**src/rtl/vend_ctrl.sv**
```systemverilog
// vend_ctrl: coin-operated vending controller.
// Accepts 25p/50p/Rs1 coins, requests a dispense once credit reaches PRICE,
// then pays out any remainder (or the full credit on cancel) as change.
// Optional build macro VEND_7SEG_EN adds a two-digit 7-segment credit display;
// without it both display outputs are held blank.
//
// state   | meaning
// --------+--------------------------------------------------
// IDLE    | no credit held, waiting for the first coin
// COLLECT | credit below PRICE, accepting coins or cancel
// VEND    | dispense requested, waiting for dispense_ack_in
// CHANGE  | change requested, waiting for change_ack_in
module vend_ctrl #(
    parameter int PRICE      = 4,
    parameter int MAX_CREDIT = 12,
    parameter int CREDIT_W   = 4
) (
    input  logic                clock,
    input  logic                reset,
    input  logic [1:0]          coin_in,
    input  logic                cancel_in,
    input  logic                dispense_ack_in,
    input  logic                change_ack_in,
    output logic                dispense_out,
    output logic                done_out,
    output logic                coin_reject_out,
    output logic                change_valid_out,
    output logic [CREDIT_W-1:0] change_units_out,
    output logic [CREDIT_W-1:0] credit_out,
    output logic [6:0]          lsb7seg_out,
    output logic [6:0]          msb7seg_out
);

    // Sums get three spare bits so credit + Rs1 coin can never wrap.
    localparam int SUM_W = CREDIT_W + 3;

    if (PRICE < 1 || PRICE > MAX_CREDIT || MAX_CREDIT > (2**CREDIT_W) - 1 ||
        MAX_CREDIT > 99) begin : g_param_check
        $error("vend_ctrl: illegal PRICE/MAX_CREDIT/CREDIT_W combination");
    end

    typedef enum logic [1:0] {S_IDLE, S_COLLECT, S_VEND, S_CHANGE} state_t;

    state_t                state_q, state_d;
    logic [CREDIT_W-1:0]   credit_q, credit_d;
    logic                  reject_d, done_d;
    logic                  dispense_q, done_q, reject_q, change_valid_q;
    logic [CREDIT_W-1:0]   change_units_q;
    logic                  coin_valid;
    logic [SUM_W-1:0]      coin_val, credit_sum;

    // Decode the coin code into credit units.
    always_comb begin
        coin_valid = (coin_in != 2'b11);
        case (coin_in)
            2'b00:   coin_val = SUM_W'(1);
            2'b01:   coin_val = SUM_W'(2);
            2'b10:   coin_val = SUM_W'(4);
            default: coin_val = '0;
        endcase
        credit_sum = SUM_W'(credit_q) + coin_val;
    end

    // Next-state, next-credit and pulse decisions for the coming edge.
    always_comb begin
        state_d  = state_q;
        credit_d = credit_q;
        reject_d = 1'b0;
        done_d   = 1'b0;
        case (state_q)
            S_IDLE, S_COLLECT: begin
                if (state_q == S_COLLECT && cancel_in) begin
                    // Cancel takes priority; a coin in the same cycle is returned.
                    state_d  = S_CHANGE;
                    reject_d = coin_valid;
                end else if (coin_valid) begin
                    if (credit_sum > SUM_W'(MAX_CREDIT)) begin
                        reject_d = 1'b1;
                    end else begin
                        credit_d = CREDIT_W'(credit_sum);
                        state_d  = (credit_sum >= SUM_W'(PRICE)) ? S_VEND : S_COLLECT;
                    end
                end
            end
            S_VEND: begin
                reject_d = coin_valid;
                if (dispense_ack_in) begin
                    done_d = 1'b1;
                    if (credit_q > CREDIT_W'(PRICE)) begin
                        credit_d = credit_q - CREDIT_W'(PRICE);
                        state_d  = S_CHANGE;
                    end else begin
                        credit_d = '0;
                        state_d  = S_IDLE;
                    end
                end
            end
            S_CHANGE: begin
                reject_d = coin_valid;
                if (change_ack_in) begin
                    credit_d = '0;
                    state_d  = S_IDLE;
                end
            end
            default: begin
                credit_d = '0;
                state_d  = S_IDLE;
            end
        endcase
    end

    // State, credit and all registered outputs.
    always_ff @(posedge clock or posedge reset) begin
        if (reset) begin
            state_q        <= S_IDLE;
            credit_q       <= '0;
            dispense_q     <= 1'b0;
            done_q         <= 1'b0;
            reject_q       <= 1'b0;
            change_valid_q <= 1'b0;
            change_units_q <= '0;
        end else begin
            state_q        <= state_d;
            credit_q       <= credit_d;
            dispense_q     <= (state_d == S_VEND);
            done_q         <= done_d;
            reject_q       <= reject_d;
            change_valid_q <= (state_d == S_CHANGE);
            change_units_q <= (state_d == S_CHANGE) ? credit_d : '0;
        end
    end

    assign dispense_out     = dispense_q;
    assign done_out         = done_q;
    assign coin_reject_out  = reject_q;
    assign change_valid_out = change_valid_q;
    assign change_units_out = change_units_q;
    assign credit_out       = credit_q;

`ifdef VEND_7SEG_EN
    function automatic logic [6:0] seg_decode(input logic [3:0] d);
        case (d)
            4'd0:    seg_decode = 7'b1000000;
            4'd1:    seg_decode = 7'b1111001;
            4'd2:    seg_decode = 7'b0100100;
            4'd3:    seg_decode = 7'b0110000;
            4'd4:    seg_decode = 7'b0011001;
            4'd5:    seg_decode = 7'b0010010;
            4'd6:    seg_decode = 7'b0000010;
            4'd7:    seg_decode = 7'b1111000;
            4'd8:    seg_decode = 7'b0000000;
            4'd9:    seg_decode = 7'b0010000;
            default: seg_decode = 7'b1111111;
        endcase
    endfunction

    // Credit never exceeds 99, so seven bits hold it exactly.
    logic [6:0] credit_dec;
    assign credit_dec = 7'(credit_q);

    // Decimal ones/tens digits of the registered credit.
    always_comb begin
        lsb7seg_out = seg_decode(4'(credit_dec % 7'd10));
        msb7seg_out = seg_decode(4'(credit_dec / 7'd10));
    end
`else
    assign lsb7seg_out = 7'b1111111;
    assign msb7seg_out = 7'b1111111;
`endif

endmodule

```
**config.mk**
```make
export PLATFORM = asap7
export DESIGN_NAME = vend_ctrl
export DESIGN_NICKNAME = d
export VERILOG_FILES = /design/src/rtl/vend_ctrl.sv
export SDC_FILE = /design/constraint.sdc
export NUM_CORES = 1
export LEC_CHECK = 0
export BUFFER_PORTS_ARGS = -buffer_cell BUFx2_ASAP7_75t_R
export CAP_MARGIN = 25
export CORE_AREA = 1 1 6.6 6.8
export CORNER = BC
export DETAILED_ROUTE_END_ITERATION = 8
export DIE_AREA = 0 0 7.6 7.8
export MAX_ROUTING_LAYER = M5
export PLACE_DENSITY = 0.79
export SKIP_LAST_GASP = 1
export SYNTH_ARGS = -nofsm -noshare
export SYNTH_HDL_FRONTEND = slang
export SYNTH_SLANG_ARGS = --single-unit
```
**constraint.sdc**
```tcl
# times in ps, capacitances in fF
create_clock -name clock -period 260 [get_ports clock]
set_input_delay 39 -clock clock [delete_from_list [all_inputs] [get_ports clock]]
set_output_delay 39 -clock clock [all_outputs]
set_load 0.5 [all_outputs]
```
# Word-level counts from Yosys, hierarchy flattened
# Cells that the tools add are included.
# word_totals
word_cells	48
ff_bits	14
in_bits	7
# op_classes
addsub	2
reduce_logical	5
eq_ne	8
n_lt_le_gt_ge	3
n_mux	23
# op_table
cell	n
2-to-1 mux 4 bit	7
2-to-1 mux 2 bit	7
case mux 4 bit (3 select lines)	1
equality test 2 bit (second input constant)	5
case mux 3 bit (3 select lines)	1
adder 4 x 7 -> 7 bit	1
greater-or-equal comparator 7 x 3 -> 1 bit (second input constant)	1
> comparator 7 x 4 -> 1 bit (second input constant)	1
case mux 2 bit (3 select lines)	1
2-to-1 mux 1 bit	5
equality test 2 x 1 -> 1 bit (second input constant)	2
> comparator 4 x 3 -> 1 bit (second input constant)	1
logical NOT 2 bit	2
OR reduction 2 bit	2
subtractor 4 x 3 -> 4 bit (second input constant)	1
inequality test 2 bit (second input constant)	1
case mux 1 bit (2 select lines)	1
logical AND 1 bit	1

# Logic depth before layout (Yosys ltp)
# Gate-level depths: netlist of the first run.
# depth
word_depth	11
ltp_mapped	10
mapped_depth_nobuf	9

# Least setup slack after synthesis of the first run
# OpenSTA, ideal clock, no wires.
# synth_timing
path_kind	input to register
startpoint	input port coin_in[1]
endpoint	register change_units_q[1], in the netlist change_units_out[1]
setup_ps	14.6
arrival_time_ps	239.8
setup_slack_ps	5.6
stages	9
t_required_ps	245.4
n_path_buf	2
cell_sequence	BUFx2 -> AO21x1 -> OR2x2 -> FAx1 -> AND4x2 -> OR4x1 -> AO32x1 -> BUFx6f -> AND2x4
# synth_between
elab_cells_between_ends	19
classes_between	add/sub (1); order compare (2); eq/ne (4); mux (11); reduce/logical (1)
# synth_rtl
item	line	rtl
start: declaration	20	input logic [1:0] coin_in,
equality test 2 bit (tied with other cells)	55	case (coin_in)
case mux 3 bit (3 select lines)	55	
adder 4 x 7 -> 7 bit	61	credit_sum = SUM_W'(credit_q) + coin_val;
> comparator 7 x 4 -> 1 bit	77	if (credit_sum > SUM_W'(MAX_CREDIT)) begin
2-to-1 mux 4 bit	77	
2-to-1 mux 4 bit *	76	end else if (coin_valid) begin
2-to-1 mux 4 bit *	72	if (state_q == S_COLLECT && cancel_in) begin
case mux 4 bit (3 select lines) *	70	case (state_q)
net credit_d[1]	45	logic [CREDIT_W-1:0] credit_q, credit_d;
2-to-1 mux 4 bit *	129	change_units_q <= (state_d == S_CHANGE) ? credit_d : '0;
end signal: assignment	129	
end: declaration	48	logic [CREDIT_W-1:0] change_units_q;
# Mark *: on every way through the listed nets, which the timed path passes. The rest lies on a longest branch.

# Worst setup path after layout of the first run
# layout_timing
startpoint	register credit_q[0], in the netlist credit_out[0]
endpoint	register change_units_q[2], in the netlist change_units_out[2]
# layout_between
elab_cells_between_ends	20
classes_between	add/sub (2); order compare (3); eq/ne (1); mux (14)
# layout_rtl
item	line	rtl
start: declaration	45	
start signal: assignment	124	credit_q <= credit_d;
adder 4 x 7 -> 7 bit	61	
> comparator 7 x 4 -> 1 bit	77	
2-to-1 mux 4 bit	77	
2-to-1 mux 4 bit	76	
2-to-1 mux 4 bit	72	
case mux 4 bit (3 select lines) *	70	
net credit_d[2]	45	
2-to-1 mux 4 bit *	129	
# Marked as above.

==> impl_metrics.yaml, run 1 <==
yosys:
  ys.flop_type: "DFFASRHQNx1"
  synth_cells: 113
  yosysWarnings: 1
  avgSynthCellArea_um2: 0.125
  async_flop_share: 1.00
  synthAdderAreaFrac: 0.0144
  seq_area_frac_synth: 0.375
  syn_area_um2: 14.2
  synth_area_leader_cell: "DFFASRHQNx1"
  synth_top_area_share: 0.375
  synth_compound_gate_area_share: 0.213
  synth.distinct_cells: 29
  synth_comb_area_leader: "simple AND/OR/NAND/NOR gates"
  synth_xor_area_frac: 0.0113
  synth-seq-cells: 14
  synthSimpleGateAreaFrac: 0.222
  synth_area_leaders: "DFFASRHQNx1, BUFx2, INVx1"
  synth_commonest_cells: "INVx1, BUFx2, DFFASRHQNx1, AO21x1"
  yosysMostFrequentCell: "INVx1"
placed_design:
  portBuffers: 18
  placed_area_um2: 16.9
  hpwl_um: 204
  place.gp.congestion: 0.548
setup_path:
  cp-start-kind: "register"
  worstReg2RegStart: "credit_out[0]$_DFF_PP0_"
  critPathKind: "reg -> reg"
  required_ps: 280
  worstSetupStartpoint: "credit_out[0]$_DFF_PP0_"
  ff2ff_setup_slack_ps: 16
  cp-end-kind: "register"
  crit_fanout: 4
  arrival_ps: 264
clock_tree:
  cts_resized: 0
  clk_latency_ps: 31
  cts_setup_buffers: 0
  htreeDepth: 1
  cts_sinks: 14
  cts.hold.buffers_added: 0
  cts.path.max_buffers: 2
  cts_inserted_buffers: 3
  root_buffer: "BUFx2"
  path_clk_slew_ps: 19
  cts_tree: "done"
final_layout:
  syn_to_final_growth_pct: 22.2
  post-route-cell-area_um2: 17.3
  final_nets: 158
  drive_gt1_frac: 0.396
  num_antenna_cells: 0
floorplan:
  die_area_um2: 59.3
  fp.dieW_um: 7.60
  coreArea_um2: 31.5
  pin_count: 33
  start_util: 0.449
  die_y_um: 7.80
  row_count: 21
global_routing:
  grt_use_m3: 0.102
  grt_pass1_wl_um: 413
  m4_usage: 0.00896
  grt_pass1_vias: 998
  grt_util_m2: 0.117
  grt_max_degree: 15
  grt_usage: 0.0689
  grt_busiest_layer: "M2"
  grt.overflow.total: 0
routing:
  drt_first_iter_violations: 25
  first_pass_iters: 2
  ant_nets: 0
  dr_total_vias: 1000
  wl_per_cell_um: 1.23
  wl_um: 234
  drc: 0
  via_per_inst: 5.24
timing:
  min_period_ps: 244
  clock-skew-final_ps: 2.00
  worstMarginPinSlew_ps: 83.3
  period_share: 0.939
  setup_viol: 0
  hold_viol: 0
  finalMaxSlewViolations: 0
  fmax_mhz: 4100
  fin_tns_setup_ps: 0
  maxSlewHeadroom: 0.740
  rsz0062_at_grt: "no"
worst_hold_path:
  hp-start: "dispense_ack_in"
  hp-class: "in -> reg"
power:
  p_seq_frac: 0.298
  powerDensity_mw_per_mm2: 28000
  p_int_mw: 0.307
  p_clk_frac: 0.121
  p_sw_mw: 0.178
  combPwrFrac: 0.581
  switching_share: 0.367
  total_power_mw: 0.485
  p_leak_nw: 8.48
  peakVddDrop_v: 0.0139
run:
  max-cap-violations: 0
outcome:
  run_status: "complete, no violations"
[layer usage]
metal,wire length [µm],vias to the layer above
M7,0,-
M1,-,392
M3,106,66
M4,19,23
M6,0,0
M5,22,0
M2,85,519
[sequential cells by signal (all words and copies together), names as in the netlist]
register	cells
change_units_out	4
credit_out	4
state_q	2
change_valid_out	1
coin_reject_out	1
dispense_out	1
done_out	1
[layout make-up]
| class | count | area [µm²] |
|---|---|---|
| fillers | 194 | 14.2 |
| well taps | 42 | 1.22 |
| tie cells | 28 | 1.22 |
| clock buffers | 4 | 0.394 |
| multi-input cells | 60 | 6.53 |
| inverters | 21 | 0.962 |
| flip-flops and latches | 14 | 5.31 |
| repair buffers | 22 | 1.66 |
[critical path, stage by stage (launching register included)]
cell and delay [ps]:
DFFASRHQNx1 47, AO21x1 23, OR2x2 20, FAx1 44, AND4x2 41, OA31x2 24
AO211x2 18, AND2x2 14
[through the flow]
stage                      util  hold slack (ps)  cells  setup slack (ps)
final                     0.549             21.0    191              15.9
after global placement    0.536             53.2    187              5.92
after CTS                 0.549             20.6    191              16.5
after floorplan               -             34.5    140              5.65
after global routing      0.549             19.9    191              9.19
after detailed placement  0.536             54.0    187             0.736
[worst paths after layout]
check	cells after the start	end
setup reg to reg	7	change_units_out[2]$_DFF_PP0_
min in group asynchronous	2	change_units_out[3]$_DFF_PP0_
hold / removal	2	done_out$_DFF_PP0_
max in group asynchronous	2	state_q[0]$_DFF_PP0_
setup / recovery	7	change_units_out[2]$_DFF_PP0_
hold reg to reg	2	done_out$_DFF_PP0_
[power groups by stage]
| stage | logic (mW) | registers (mW) | clock network [mW] |
|---|---|---|---|
| floorplan | 0.236 | 0.148 | 0 |
| global placement | 0.280 | 0.147 | 0 |
| detailed placement | 0.283 | 0.147 | 0 |
| CTS | 0.284 | 0.145 | 0.0591 |
| global route | 0.297 | 0.147 | 0.0619 |
| finish | 0.281 | 0.144 | 0.0588 |
[placed cells by master (no fill, tap or decap), drive strengths merged]
master	synthesis	layout
OR3	5	5
AOI211	1	1
AND4	1	1
AO211	2	2
INV	21	21
AND3	6	6
NOR2	3	3
DFFASRHQN	14	14
FA	1	1
OA31	1	1
OR4	1	1
OR2	5	5
AO32	1	1
BUF	17	26
AO22	1	1
AND2	8	8
AO21	8	8
AOI22	1	1
NAND2	4	4
OA211	3	3
OA21	7	7
TIEHI	1	28
XOR2	1	1
[kinds of logic (layout without fill, tap and decap cells)]
family                     after synthesis  in the layout
other                                    1             28
xor gates and xnor gates                 1              1
AOI/OAI and AO/OA                       25             25
adders and majority gates                1              1
DFF                                     14             14
buffers and inverters                   38             47
and+or+nand+nor                         33             33
(Power assumes the default switching activity.)
==> run 2: changes to the inputs <==
--- a/config.mk
+++ b/config.mk
@@ -7,10 +7,12 @@
 export LEC_CHECK = 0
 export BUFFER_PORTS_ARGS = -buffer_cell BUFx2_ASAP7_75t_R
 export CAP_MARGIN = 25
-export CORE_AREA = 1 1 6.6 6.8
+export CELL_PAD_IN_SITES_DETAIL_PLACEMENT = 1
+export CELL_PAD_IN_SITES_GLOBAL_PLACEMENT = 1
+export CORE_AREA = 1 1 7.4 7.6
 export CORNER = BC
 export DETAILED_ROUTE_END_ITERATION = 8
-export DIE_AREA = 0 0 7.6 7.8
+export DIE_AREA = 0 0 8.4 8.6
 export MAX_ROUTING_LAYER = M5
 export PLACE_DENSITY = 0.79
 export SKIP_LAST_GASP = 1
==> run 2 against run 1 <==
Compared with the run above:
- critical path depth unchanged
- sequential power about the same
- worst setup slack improved by 5.7 ps
- clock power decreased by 2%
- largest power group unchanged
- highest routed layer unchanged
==> impl_metrics.yaml, run 2 (same netlist as run 1, synthesis figures left out) <==
outcome:
  run_status: "complete, no violations"
final_layout:
  drive_gt1_frac: 0.400
  fin_cells: 198
  num-fill-cells: 285
  post-route-cell-area_um2: 17.6
  layout_common_cells: "TIEHIx1, BUFx2, INVx1, DFFASRHQNx1, AO21x1"
  final_nets: 159
  syn_to_final_growth_pct: 24.1
  multi_input_area_um2: 6.53
  regArea_um2: 5.31
  final_common_cell: "TIEHIx1"
  num_antenna_cells: 0
  post-route-util: 0.425
routing:
  dr_total_vias: 960
  drt_first_iter_violations: 9
  ant_nets: 0
  wl_um: 264
  drc: 0
  first_pass_iters: 3
  wl_per_cell_um: 1.33
  via_per_inst: 4.85
clock_tree:
  clk_latency_ps: 31
  cts_sinks: 14
  cts.path.max_buffers: 2
  path_clk_slew_ps: 18
  cts.hold.buffers_added: 0
  htreeDepth: 1
  cts_resized: 0
  cts_inserted_buffers: 3
  root_buffer: "BUFx2"
  cts_tree: "done"
  cts_setup_buffers: 0
power:
  powerDensity_mw_per_mm2: 28000
  peakVddDrop_v: 0.00343
  p_leak_nw: 8.55
setup_path:
  cp-end-kind: "register"
  critPathKind: "reg -> reg"
  required_ps: 278
  cp-start-kind: "register"
  arrival_ps: 256
  crit_fanout: 4
timing:
  rsz0062_at_grt: "no"
  finalMaxSlewViolations: 0
  worstMarginPinSlew_ps: 79.4
  final.setup.worst_slack_ps: 21.6
  fin_tns_setup_ps: 0
  hold_viol: 0
  min_period_ps: 238
  clock-skew-final_ps: 1.92
  fmax_mhz: 4190
  period_share: 0.917
  maxSlewHeadroom: 0.752
  setup_viol: 0
floorplan:
  pin_count: 33
  die_y_um: 8.60
  fp.dieW_um: 8.40
  start_util: 0.343
  row_count: 24
  die_area_um2: 72.2
  coreArea_um2: 41.3
global_routing:
  grt.overflow.total: 0
  grt_max_degree: 15
  grt_pass1_wl_um: 435
  grt_usage: 0.0617
  grt_pass1_vias: 996
placed_design:
  placed_area_um2: 17.2
  hpwl_um: 238
  pre_cts_ws_ps: 7.56
  placed_cells_incl_taps: 194
  place.gp.congestion: 0.512
  portBuffers: 18
worst_hold_path:
  hp-class: "in -> reg"
run:
  max-cap-violations: 0
run 2: cell count changes in the layout (fill, tap and decap cells not counted), sizes merged:
cell	before	now
BUF	26	27
run 2: critical path: stages (launching register included):
cell         delay [ps]
DFFASRHQNx1          46
AO21x1               23
OR2x2                20
FAx1                 38
AND4x2               40
OA31x2               24
AO211x2              18
AND2x2               14
run 2: worst paths after layout:
check	start	endpoint	slack (ps)	cells after the start
setup / recovery	credit_out[0]$_DFF_PP0_	change_units_out[2]$_DFF_PP0_	22	7
hold / removal	dispense_ack_in	done_out$_DFF_PP0_	23	2
setup reg to reg	credit_out[0]$_DFF_PP0_	change_units_out[2]$_DFF_PP0_	22	7
hold reg to reg	state_q[1]$_DFF_PP0_	done_out$_DFF_PP0_	57	2
max in group asynchronous	reset	state_q[0]$_DFF_PP0_	222	2
min in group asynchronous	reset	change_valid_out$_DFF_PP0_	24	2
run 2: final cells by class:
class,count,share of cell area
clock buffer,4,0.0224
inverter,21,0.0548
multi-input combinational,60,0.372
sequential,14,0.302
tap,48,0.0797
tie,28,0.0697
timing repair buffer,23,0.0996
run 2: where the power goes:
part           total (mW)  internal [mW]  switching, mW  leakage, nW
registers           0.146          0.119         0.0271         1.53
clock network      0.0578         0.0327         0.0250        0.283
logic               0.289          0.159          0.130         6.74
run 2: stage by stage:
step | hold WS (ps) | power (mW)
finish | 22.5 | 0.493
global route | 22.1 | 0.511
CTS | 22.0 | 0.495
detailed placement | 54.7 | 0.439
global placement | 55.8 | 0.434
floorplan | 34.5 | 0.383
run 2: routing by layer:
metal  wire length (µm)  up-vias  track usage
M7                    0        -            -
M3                  137       45        0.101
M6                    0        0            -
M1                    -      394            -
M4                   16       26      0.00592
M5                   20        0       0.0339
M2                   90      495       0.0886
==> run 3: changes to the inputs <==
--- a/config.mk
+++ b/config.mk
@@ -9,12 +9,15 @@
 export CAP_MARGIN = 25
 export CELL_PAD_IN_SITES_DETAIL_PLACEMENT = 1
 export CELL_PAD_IN_SITES_GLOBAL_PLACEMENT = 1
-export CORE_AREA = 1 1 7.4 7.6
+export CORE_AREA = 1 1 7.3 7.5
 export CORNER = BC
+export CTS_BUF_LIST = BUFx8_ASAP7_75t_R
+export CTS_CLUSTER_SIZE = 24
 export DETAILED_ROUTE_END_ITERATION = 8
-export DIE_AREA = 0 0 8.4 8.6
+export DIE_AREA = 0 0 8.3 8.5
 export MAX_ROUTING_LAYER = M5
-export PLACE_DENSITY = 0.79
+export PLACE_DENSITY = 0.81
+export RECOVER_POWER = 100
 export SKIP_LAST_GASP = 1
 export SYNTH_ARGS = -nofsm -noshare
 export SYNTH_HDL_FRONTEND = slang
==> run 3 against run 2 <==
Compared with the run above:
- worst hold slack barely moved
- clock skew fell by 1.2 ps
- routed wire length rose by 1.9%
- clock power rose by 33%
- critical path depth did not move
- sequential share of layout area rose by 0.075 points
- final cell count fell by 1.5%
==> impl_metrics.yaml, run 3 (same netlist as run 1, synthesis figures left out) <==
outcome:
  run_status: "complete, no violations"
worst_hold_path:
  hold_end: "done_out$_DFF_PP0_"
  whs_path_depth: 2
  hp-start: "dispense_ack_in"
  hp-class: "in -> reg"
timing:
  hold_viol: 0
  final.setup.worst_slack_ps: 15.6
  worstMarginPinSlew_ps: 79.4
  rsz0062_at_grt: "no"
  fmax_mhz: 4090
  maxSlewHeadroom: 0.752
  finalMaxSlewViolations: 0
  min_period_ps: 244
  clock-skew-final_ps: 0.753
  fin_tns_setup_ps: 0
  setup_viol: 0
  period_share: 0.940
global_routing:
  grt_usage: 0.0672
  grt_pass1_vias: 1015
  grt_max_degree: 15
  grt.overflow.total: 0
  grt_pass1_wl_um: 444
power:
  p_int_mw: 0.329
  p_clk_frac: 0.151
  switching_share: 0.353
  peakVddDrop_v: 0.00669
  p_sw_mw: 0.179
  combPwrFrac: 0.562
  p_leak_nw: 8.55
  powerDensity_mw_per_mm2: 29000
  total_power_mw: 0.508
  p_seq_frac: 0.287
floorplan:
  start_util: 0.364
  pin_count: 33
  row_count: 23
  fp.dieW_um: 8.30
  die_y_um: 8.50
  coreArea_um2: 38.9
  die_area_um2: 70.6
clock_tree:
  htreeDepth: 1
  cts.hold.buffers_added: 0
  path_clk_slew_ps: 9
  cts_setup_buffers: 0
  cts_inserted_buffers: 3
  cts_resized: 0
  cts_sinks: 14
  cts_tree: "done"
  cts.path.max_buffers: 2
  root_buffer: "BUFx8"
  clk_latency_ps: 32
setup_path:
  cp_cell_sequence: "AO21x1, OR2x2, FAx1, AND4x1, NOR2x1, AO32x1, AND2x4"
  arrival_ps: 274
  r2r_end: "change_units_out[1]$_DFF_PP0_"
  ff2ff_setup_slack_ps: 16
  worstSetupStartpoint: "credit_out[0]$_DFF_PP0_"
  cp-end-kind: "register"
  crit_family: "simple AND/OR/NAND/NOR gates"
  worstReg2RegStart: "credit_out[0]$_DFF_PP0_"
  cp-start-kind: "register"
  reg2reg_depth: 7
  crit_slowest_cell: "DFFASRHQNx1"
  crit_path_max_incr_delay_ps: 44
  crit_fanout: 7
  critPathKind: "reg -> reg"
  required_ps: 289
  cp_num_buf_inv: 0
final_layout:
  final_nets: 159
  post-route-util: 0.451
  fin_cells: 195
  num-fill-cells: 282
  final_common_cell: "TIEHIx1"
  layout_common_cells: "TIEHIx1, INVx1, BUFx2, DFFASRHQNx1, AO21x1"
  syn_to_final_growth_pct: 23.8
  drive_gt1_frac: 0.369
  num_antenna_cells: 0
placed_design:
  place.gp.congestion: 0.531
  pre_cts_ws_ps: 6.13
  portBuffers: 18
  placed_cells_incl_taps: 192
  hpwl_um: 241
routing:
  via_per_inst: 5.01
  drt-m2-wl_um: 95
  m3_length_um: 129
  drc: 0
  wl_per_cell_um: 1.38
  m4RoutedLength_um: 18
  drt_first_iter_violations: 11
  first_pass_iters: 3
  wl_um: 269
  dr_total_vias: 976
  ant_nets: 0
run:
  max-cap-violations: 0
==> run 3: layout make-up <==
cell class | count | area (µm²) | area share
flip-flops and latches | 14 | 5.31 | 0.303
multi-input cells | 60 | 6.46 | 0.369
tie cells | 28 | 1.22 | 0.0699
inverters | 21 | 0.933 | 0.0532
well taps | 46 | 1.34 | 0.0765
repair buffers | 23 | 1.74 | 0.0990
clock buffers | 3 | 0.525 | 0.0300
==> run 3: metal layers <==
metal,vias to the layer above,part of all wire,track usage
M7,-,0,-
M6,0,0,-
M5,0,0.093,0.0404
M4,18,0.067,0.00715
M3,60,0.48,0.103
M2,505,0.35,0.103
M1,393,-,-
==> run 3: worst max path at each step <==
stage                               endpoint  slack [ps]  cells after the start
3_5_place_dp   change_units_out[2]$_DFF_PP0_           6                      9
4_1_cts        change_units_out[2]$_DFF_PP0_          24                      7
6_report       change_units_out[1]$_DFF_PP0_          16                      7
3_3_place_gp   change_units_out[2]$_DFF_PP0_          15                      9
2_1_floorplan  change_units_out[1]$_DFF_PP0_           6                      9
5_1_grt        change_units_out[1]$_DFF_PP0_          12                      7
==> run 3: worst reg2reg max path: cells and delay by family, from the launching register on <==
| family | cells | stage delay [ps] |
|---|---|---|
| simple gates | 4 | 104 |
| fa+ha+maj | 1 | 39 |
| compound gates | 2 | 54 |
| flops | 1 | 44 |
==> run 3: through the flow <==
step           hold WS, ps  area (µm²)
2_1_floorplan         34.5        15.3
3_3_place_gp          55.7        17.1
3_5_place_dp          54.9        17.1
4_1_cts               22.3        17.6
5_1_grt               23.0        17.5
6_report              22.5        17.5
==> run 3: power by group through the flow <==
stage	Sequential (mW)	Clock (mW)	Combinational, mW
floorplan	0.148	0	0.236
global placement	0.147	0	0.285
detailed placement	0.147	0	0.292
CTS	0.147	0.0776	0.291
global route	0.148	0.0807	0.300
finish	0.146	0.0766	0.286
